File: src/rtl/link_tx_sync.sv
// link_tx_sync: clocked sender into the asynchronous multi-rail link fabric.
// Each accepted word is driven as WIDTH rail pairs, either two-phase
// level-encoded (ENC="TP") or four-phase return-to-zero (ENC="FP"). The
// transmitter then waits for the per-bit completion acks, which are
// synchronised before any decision is taken on them.
// Optional macro LINK_TX_TIMEOUT_EN adds a sticky ack-timeout flag on err.
module link_tx_sync #(
    parameter int          WIDTH       = 8,
    parameter logic [15:0] ENC         = "TP",
    parameter int          SYNC_STAGES = 2,
    parameter int          TIMEOUT     = 1024
) (
    input  logic                 clk,
    input  logic                 rst_n,
    input  logic                 in_valid,
    output logic                 in_ready,
    input  logic [WIDTH-1:0]     in_data,
    output logic [2*WIDTH-1:0]   link_data,
    input  logic [WIDTH-1:0]     link_ack,
    output logic                 busy,
    output logic                 err
);

    localparam bit IS_FP = (ENC == "FP");
    localparam bit IS_TP = (ENC == "TP");

    generate
        if (!IS_FP && !IS_TP) begin : g_bad_enc
            $error("link_tx_sync: ENC must be \"TP\" or \"FP\"");
        end
        if (SYNC_STAGES < 2) begin : g_bad_sync
            $error("link_tx_sync: SYNC_STAGES must be at least 2");
        end
        if (TIMEOUT < 1) begin : g_bad_timeout
            $error("link_tx_sync: TIMEOUT must be at least 1");
        end
    endgenerate

    typedef enum logic [1:0] {
        S_IDLE     = 2'd0,
        S_WAIT_ACK = 2'd1,
        S_WAIT_RTZ = 2'd2
    } state_t;

    state_t                              r_state;
    logic [2*WIDTH-1:0]                  r_link;
    logic                                r_phase;
    logic                                r_ready;
    logic                                r_busy;
    logic [SYNC_STAGES-1:0][WIDTH-1:0]   r_sync;

    logic [WIDTH-1:0]                    w_ack_s;
    logic                                w_all_one;
    logic                                w_all_zero;
    logic                                w_tp_done;
    logic                                w_accept;
    logic [2*WIDTH-1:0]                  w_enc;

    // Ack synchroniser: each ack bit crosses SYNC_STAGES flops before use.
    always_ff @(posedge clk or negedge rst_n) begin
        if (!rst_n) begin
            r_sync <= '0;
        end else begin
            r_sync <= {r_sync[SYNC_STAGES-2:0], link_ack};
        end
    end

    assign w_ack_s    = r_sync[SYNC_STAGES-1];
    assign w_all_one  = &w_ack_s;
    assign w_all_zero = ~|w_ack_s;
    // In TP the pair XOR seen by a cell equals the phase of the token in flight.
    assign w_tp_done  = (w_ack_s == {WIDTH{r_phase}});
    assign w_accept   = (r_state == S_IDLE) && r_ready && in_valid;

    // Rail encoding of in_data; in TP the false rail uses the phase the token will carry.
    always_comb begin
        w_enc = '0;
        for (int i = 0; i < WIDTH; i++) begin
            w_enc[2*i+1] = in_data[i];
            if (IS_FP) begin
                w_enc[2*i] = ~in_data[i];
            end else begin
                w_enc[2*i] = in_data[i] ^ ~r_phase;
            end
        end
    end

    // Handshake state machine with registered rails, ready and busy.
    always_ff @(posedge clk or negedge rst_n) begin
        if (!rst_n) begin
            r_state <= S_IDLE;
            r_link  <= '0;
            r_phase <= 1'b0;
            r_ready <= 1'b0;
            r_busy  <= 1'b0;
        end else begin
            case (r_state)
                S_IDLE: begin
                    if (w_accept) begin
                        r_link  <= w_enc;
                        r_phase <= IS_FP ? r_phase : ~r_phase;
                        r_state <= S_WAIT_ACK;
                        r_ready <= 1'b0;
                        r_busy  <= 1'b1;
                    end else begin
                        r_ready <= 1'b1;
                        r_busy  <= 1'b0;
                    end
                end
                S_WAIT_ACK: begin
                    if (IS_FP) begin
                        if (w_all_one) begin
                            r_link  <= '0;
                            r_state <= S_WAIT_RTZ;
                        end
                    end else if (w_tp_done) begin
                        r_state <= S_IDLE;
                        r_ready <= 1'b1;
                        r_busy  <= 1'b0;
                    end
                end
                S_WAIT_RTZ: begin
                    if (w_all_zero) begin
                        r_state <= S_IDLE;
                        r_ready <= 1'b1;
                        r_busy  <= 1'b0;
                    end
                end
                default: begin
                    r_state <= S_IDLE;
                    r_link  <= '0;
                    r_ready <= 1'b0;
                    r_busy  <= 1'b0;
                end
            endcase
        end
    end

    assign link_data = r_link;
    assign in_ready  = r_ready;
    assign busy      = r_busy;

`ifdef LINK_TX_TIMEOUT_EN
    localparam int CW = $clog2(TIMEOUT + 1);

    logic [CW-1:0] r_tcnt;
    logic          r_err;
    logic          w_advance;

    // Any state transition is a state entry and restarts the wait count.
    always_comb begin
        w_advance = 1'b0;
        case (r_state)
            S_IDLE:     w_advance = w_accept;
            S_WAIT_ACK: w_advance = IS_FP ? w_all_one : w_tp_done;
            S_WAIT_RTZ: w_advance = w_all_zero;
            default:    w_advance = 1'b1;
        endcase
    end

    // Saturating wait counter and sticky timeout flag; the FSM never aborts.
    always_ff @(posedge clk or negedge rst_n) begin
        if (!rst_n) begin
            r_tcnt <= '0;
            r_err  <= 1'b0;
        end else if (w_advance || (r_state == S_IDLE)) begin
            r_tcnt <= '0;
        end else if (r_tcnt != CW'(TIMEOUT)) begin
            r_tcnt <= r_tcnt + CW'(1);
            if (r_tcnt == CW'(TIMEOUT - 1)) begin
                r_err <= 1'b1;
            end
        end
    end

    assign err = r_err;
`else
    assign err = 1'b0;
`endif

endmodule

File: config.mk
export PLATFORM = ihp-sg13g2
export DESIGN_NAME = link_tx_sync
export DESIGN_NICKNAME = d
export VERILOG_FILES = /design/src/rtl/link_tx_sync.sv
export SDC_FILE = /design/constraint.sdc
export NUM_CORES = 1
export LEC_CHECK = 0
export ABC_CLOCK_PERIOD_IN_PS = 2200
export BUFFER_PORTS_ARGS = -buffer_cell sg13g2_buf_2
export CAP_MARGIN = 15
export CORE_MARGIN = 20
export CORE_UTILIZATION = 41
export DETAILED_ROUTE_END_ITERATION = 16
export PLACE_DENSITY = 0.66
export SLEW_MARGIN = 10
export SYNTH_ARGS = -nofsm -noshare
export SYNTH_HDL_FRONTEND = slang
export SYNTH_SLANG_ARGS = --single-unit
File: constraint.sdc
create_clock -name clk -period 2.2 [get_ports clk]
set_clock_uncertainty 0.2 [all_clocks]
set_input_delay 0.44 -clock clk [delete_from_list [all_inputs] [get_ports clk]]
set_output_delay 0.44 -clock clk [all_outputs]
set_load 0.01 [all_outputs]
==> flow_summary.yaml, run 1 <==
timing:
  tightest_slew_ns: 0.254
  max_slew_margin: 0.899
  finalCritPeriodShare: 0.623
  drv_fanout: 0
  hold_violations: 0
  fmax_mhz: 730
  drv_slew: 0
  fin_crit_ns: 1.37
  setup_viol: 0
  tns_ns: 0
  rsz0062_at_grt: "false"
floorplan:
  die_area_um2: 13900
  start_util: 0.447
  tapCellCount: 0
  die_w_um: 118
  core_um2: 5550
  num_rows: 19
  io_pins: 38
  die_y_um: 118
clocking:
  clkTransAtPathRegs_ns: 0.04
  cts_made_buffers: 9
  cts_root_buf: "buf_4"
  cts.sinks: 36
  clock_latency_ns: 0.21
  cts_setup_buffers: 0
  cts_tree: "built"
  cts_resized: 0
  clk_path_buf_depth: 2
  ctsHtreeMaxLevel: 3
drt:
  wl_per_cell_um: 23.7
  vias_per_cell: 5.24
  drt-initial-drc-count: 36
  postRouteAntennaNets: 0
  routed-via-count: 797
  post-route-drc-count: 0
  wirelength_um: 3600
  firstDrtPassIters: 4
worst_setup_path:
  path_class: "in -> reg"
  crit_path_start_kind: "primary input"
  crit_path_frequent_cell: "buf_1"
  worstPathMaxFanout: 8
  slowest_stage: "nand3b_1"
  max_stage_delay_ns: 0.23
  path_cells: "buf_2 > nand3b_1 > buf_1 > buf_1 > mux2_2"
  cp.required_ns: 2.10
  worst-endpoint-arrival_ns: 1.27
  cp-end-kind: "register"
grt:
  grt_max_degree: 9
  grt_util_all_layers: 0.0386
  grt_overflow: 0
  grt_pass1_wl_um: 5670
  antenna_found_initial: 0
  first_global_vias: 875
logic_synthesis:
  syn_area_um2: 2480
  synth_xor_area_frac: 0.0526
  synth_cell_types: 24
  ys_warn_count: 1
  synth_compound_area_frac: 0.0329
  syn_inst: 93
  synth-seq-area-share: 0.711
  synthMuxAreaShare: 0.0621
  yosys.area_share.simple: 0.0928
  syn_area_per_cell_um2: 26.7
  synth_nets: 112
  synth_comb_area_leader: "simple AND/OR/NAND/NOR gates"
  synth-main-ff-cell: "dfrbpq_1"
  synth-seq-cells: 36
finish:
  fillCellCount: 300
  finalNonFillerCells: 152
  n_antenna_cell: 0
  stdcell_area_um2: 3020
  final_nets: 169
  drive_gt1_frac: 0.342
  area_delta_synth_final_pct: 21.7
outcome:
  status: "finished, final reports clean"
placement:
  portBuffers: 36
  dpl_cell_area_um2: 2750
  gp_routability_congestion: 0.500
  post-place-cells: 132
  hpwl_um: 2850
power:
  p_leak_nw: 177
  finalPower_w: 0.00177
  power_density_nw_per_um2: 584
  ir_worst_vdd_mv: 2.69
hold_path:
  holdCritPathClass: "reg -> reg"
job:
  maxCapViolCount: 0
state kept, by name, indices dropped and copies added, names as in the netlist:
register / count
link_data: 16
w_ack_s: 8
r_phase: 1
r_sync: 8
in_ready: 1
busy: 1
r_state: 1
worst max-delay path: cells and delay by family:
kind | cells | cell delay, ns
buffers and inverters | 3 | 0.43
multiplexers | 1 | 0.17
AND/OR/NAND/NOR | 1 | 0.23
final timing paths:
kind	end	depth (start not counted)	slack, ns	from
worst min-delay path	w_ack_s[2]$_DFF_PN0_	0	0.005	r_sync[2]$_DFF_PN0_
worst max-delay path	link_data[13]$_DFFE_PN0P_	5	0.83	in_valid
min in group asynchronous	r_sync[4]$_DFF_PN0_	1	0.26	rst_n
max in group asynchronous	link_data[7]$_DFFE_PN0P_	3	1.08	rst_n
worst min register to register	w_ack_s[2]$_DFF_PN0_	0	0.005	r_sync[2]$_DFF_PN0_
worst max register to register	link_data[13]$_DFFE_PN0P_	4	0.87	r_state[0]$_DFFE_PN0P_
through the flow:
stage | util | worst slack (ns) | hold slack (ns)
after floorplan | - | 1.04 | -0.0164
after global placement | 0.496 | 0.638 | -0.0147
after detailed placement | 0.496 | 0.597 | -0.0158
after CTS | 0.544 | 0.823 | 0.00177
after global routing | 0.544 | 0.774 | 0.0105
final | 0.544 | 0.829 | 0.00482
where the power goes:
group	total, W	internal, W	switching, W
logic	0.000322	0.000178	0.000144
registers	0.00115	0.00109	0.0000595
clock network	0.000292	0.000155	0.000137
total	0.00177	0.00142	0.000341
layer usage:
| metal | GRT usage | wire length (um) |
|---|---|---|
| Metal2 | 0.0952 | 1990 |
| Metal3 | 0.0632 | 1570 |
| Metal4 | 0 | 40 |
| Metal5 | 0 | 0 |
synthesized netlist by cell type (2+ instances only):
| cell | instances | area share |
|---|---|---|
| nand4_1 | 2 | 0.0088 |
| o21ai_1 | 8 | 0.029 |
| mux2_1 | 3 | 0.022 |
| mux2_2 | 5 | 0.040 |
| nor3_1 | 2 | 0.0073 |
| nor2_1 | 2 | 0.0058 |
| and2_1 | 2 | 0.0073 |
| dfrbpq_1 | 36 | 0.71 |
| buf_8 | 2 | 0.019 |
| nand2_1 | 10 | 0.029 |
| xor2_1 | 8 | 0.047 |
timing repair:
action	in CTS	in global routing
hold buffers	7	0
hold endpoints to repair	7	0
setup endpoints to repair	0	0
layout by cell type, fill, tap and decap left out, types with 2 or more instances in the layout:
cell,count
dlygate4sd3_1,7
nand4_1,2
inv_1,4
buf_4,9
dfrbpq_1,36
mux2_1,3
buf_2,37
nor2_1,2
mux2_2,5
o21ai_1,8
xor2_1,8
buf_1,7
nor3_1,2
nand2_1,10
and2_1,2
final cells by class:
class | instances | area (um2) | area share
clock buffer | 9 | 131 | 0.0432
clock inverter | 4 | 21.8 | 0.00721
multi-input combinational | 51 | 597 | 0.198
sequential | 36 | 1760 | 0.584
tie | 1 | 7.26 | 0.00240
timing repair buffer | 51 | 501 | 0.166
kinds of logic (layout without fill, tap and decap cells):
family                 after synthesis  after routing
AO/OA/AOI/OAI                        9              9
multiplexers                         8              8
other                                1              1
flip-flops                          36             36
XOR/XNOR                             9              9
AND/OR/NAND/NOR                     25             25
buffers and inverters                5             64
Power figures use the tool's default switching activity.
==> run 2: changes to the inputs <==
Settings changed: ABC_CLOCK_PERIOD_IN_PS 2200 to 1200, PLACE_DENSITY 0.66 to 0.69.
Clock period 2.2 ns to 1.2 ns, I/O delays scaled along.
==> run 2 against run 1 <==
Compared with the run above: core utilization up 3.9 points; critical path depth decreased by 1; die area stayed put; sequential power grew 84%; critical endpoint is now link_data[9]$_DFFE_PN0P_; setup slack worse by 0.71 ns; largest cell class unchanged; via count rose by 7.3%; worst hold slack improved by 0.020 ns; wire length up 7.1%; sequential cell count unchanged; combinational power rose by 94%; cell area up 7.2%.
==> flow_summary.yaml, run 2 (synthesis results as in run 1) <==
grt:
  grt_pass1_wl_um: 5950
  grt_overflow: 0
  grt_max_degree: 9
  antenna_found_initial: 0
  grt_util_all_layers: 0.0415
  first_global_vias: 919
floorplan:
  io_pins: 38
  tapCellCount: 0
  die_area_um2: 13900
  num_rows: 19
  die_w_um: 118
  die_y_um: 118
  start_util: 0.447
  core_um2: 5550
finish:
  largest_register_ffs: 16
  n_antenna_cell: 0
  final_cell_mix: "buf_2 (42), dfrbpq_1 (36), dlygate4sd3_1 (17)"
  drive_gt1_frac: 0.349
  mostFrequentLayoutCell: "buf_2"
  stdcell_area_um2: 3240
  area_delta_synth_final_pct: 30.5
  final_nets: 183
clocking:
  ctsHoldBuffers: 16
  clkTransAtPathRegs_ns: 0.04
  clock_latency_ns: 0.22
  ctsHtreeMaxLevel: 3
  cts.sinks: 36
  cts_made_buffers: 9
  cts_setup_buffers: 0
  cts_root_buf: "buf_4"
  cts_resized: 0
  clk_path_buf_depth: 2
  cts_tree: "built"
worst_setup_path:
  cp.required_ns: 1.11
  worst-endpoint-arrival_ns: 0.98
  path_buf_inv: 2
  path_class: "reg -> reg"
  critical_path_cell_count: 4
  crit_path_frequent_cell: "buf_2"
  slowest_stage: "dfrbpq_1"
  startpoint: "r_state[0]$_DFFE_PN0P_"
  path_cells: "nand3b_1 > buf_2 > buf_2 > mux2_2"
  crit_family: "buffers and inverters"
  worstSetupEndpoint: "link_data[9]$_DFFE_PN0P_"
  max_stage_delay_ns: 0.23
  r2r_cells: 4
  crit_path_start_kind: "register"
  rrSetupSlack_ns: 0.12
  worstPathMaxFanout: 8
  rr_startpoint: "r_state[0]$_DFFE_PN0P_"
  r2r_end: "link_data[9]$_DFFE_PN0P_"
  cp-end-kind: "register"
timing:
  tightest_slew_ns: 0.235
  fin_crit_ns: 1.08
  fmax_mhz: 927
  setup_viol: 0
  tns_ns: 0
  rsz0062_at_grt: "false"
  finalCritPeriodShare: 0.899
  max_slew_margin: 0.906
  drv_slew: 0
  drv_fanout: 0
  hold_violations: 0
outcome:
  status: "finished, final reports clean"
hold_path:
  holdCritPathClass: "in -> reg"
drt:
  metal4_wirelength_um: 0
  wirelength_um: 3860
  routed-via-count: 855
  firstDrtPassIters: 3
  wl_metal2_um: 2310
  drt-initial-drc-count: 38
  post-route-drc-count: 0
  route.metal3.wl_um: 1550
  vias_per_cell: 5.15
  postRouteAntennaNets: 0
  wl_per_cell_um: 23.3
power:
  finalPower_w: 0.00329
  ir_worst_vdd_mv: 8.98
  p_leak_nw: 172
  power_density_nw_per_um2: 1020
placement:
  hpwl_um: 2900
  dpl_cell_area_um2: 2810
  gp_routability_congestion: 0.495
  portBuffers: 36
job:
  maxCapViolCount: 0
==> run 2: changes by cell type in the layout (fill, tap and decap cells not counted), sizes merged <==
cell and delta:
buf +4, dlygate4sd3 +10
==> run 2: worst min path at each step <==
stage,depth (start not counted),slack (ns),endpoint,from
floorplan,0,-0.02,w_ack_s[0]$_DFF_PN0_,r_sync[0]$_DFF_PN0_
global placement,0,-0.02,w_ack_s[6]$_DFF_PN0_,r_sync[6]$_DFF_PN0_
detailed placement,0,-0.02,w_ack_s[2]$_DFF_PN0_,r_sync[2]$_DFF_PN0_
CTS,2,0.02,link_data[3]$_DFFE_PN0P_,in_data[1]
global route,2,0.007,link_data[1]$_DFFE_PN0P_,in_data[0]
finish,2,0.03,link_data[1]$_DFFE_PN0P_,in_data[0]
==> run 2: through the flow <==
step / worst slack (ns) / hold slack, ns / std cells / util
after floorplan: 0.236 / -0.0164 / 93 / -
after global placement: 0.106 / -0.0150 / 136 / 0.506
after detailed placement: 0.0958 / -0.0155 / 136 / 0.506
after CTS: 0.124 / 0.0169 / 165 / 0.581
after global routing: 0.0798 / 0.00671 / 166 / 0.584
final: 0.121 / 0.0253 / 166 / 0.584
==> run 2: report_power, final <==
part           switching (W)  internal (W)  total, W
logic               0.000273      0.000352  0.000625
registers           0.000115       0.00200   0.00212
clock network       0.000268      0.000284  0.000552
==> run 2: area by class of cell <==
type | count | area, um2
clock buffers | 9 | 131
repair buffers | 65 | 719
clock inverters | 4 | 21.8
flip-flops and latches | 36 | 1760
fillers | 269 | 2310
multi-input cells | 51 | 597
tie cells | 1 | 7.26
==> run 2: per-layer routing <==
layer	vias up	GRT usage	share of wire
Metal5	-	0	0
Metal4	0	0	0
Metal3	0	0.0580	0.40
Metal2	371	0.115	0.60
Metal1	484	-	-
==> run 2: worst reg2reg max path, delay by kind of cell, from the launching register on <==
family | cells | stage delay [ns]
multiplexers | 1 | 0.20
buffers and inverters | 2 | 0.24
flip-flops | 1 | 0.23
AND/OR/NAND/NOR | 1 | 0.10
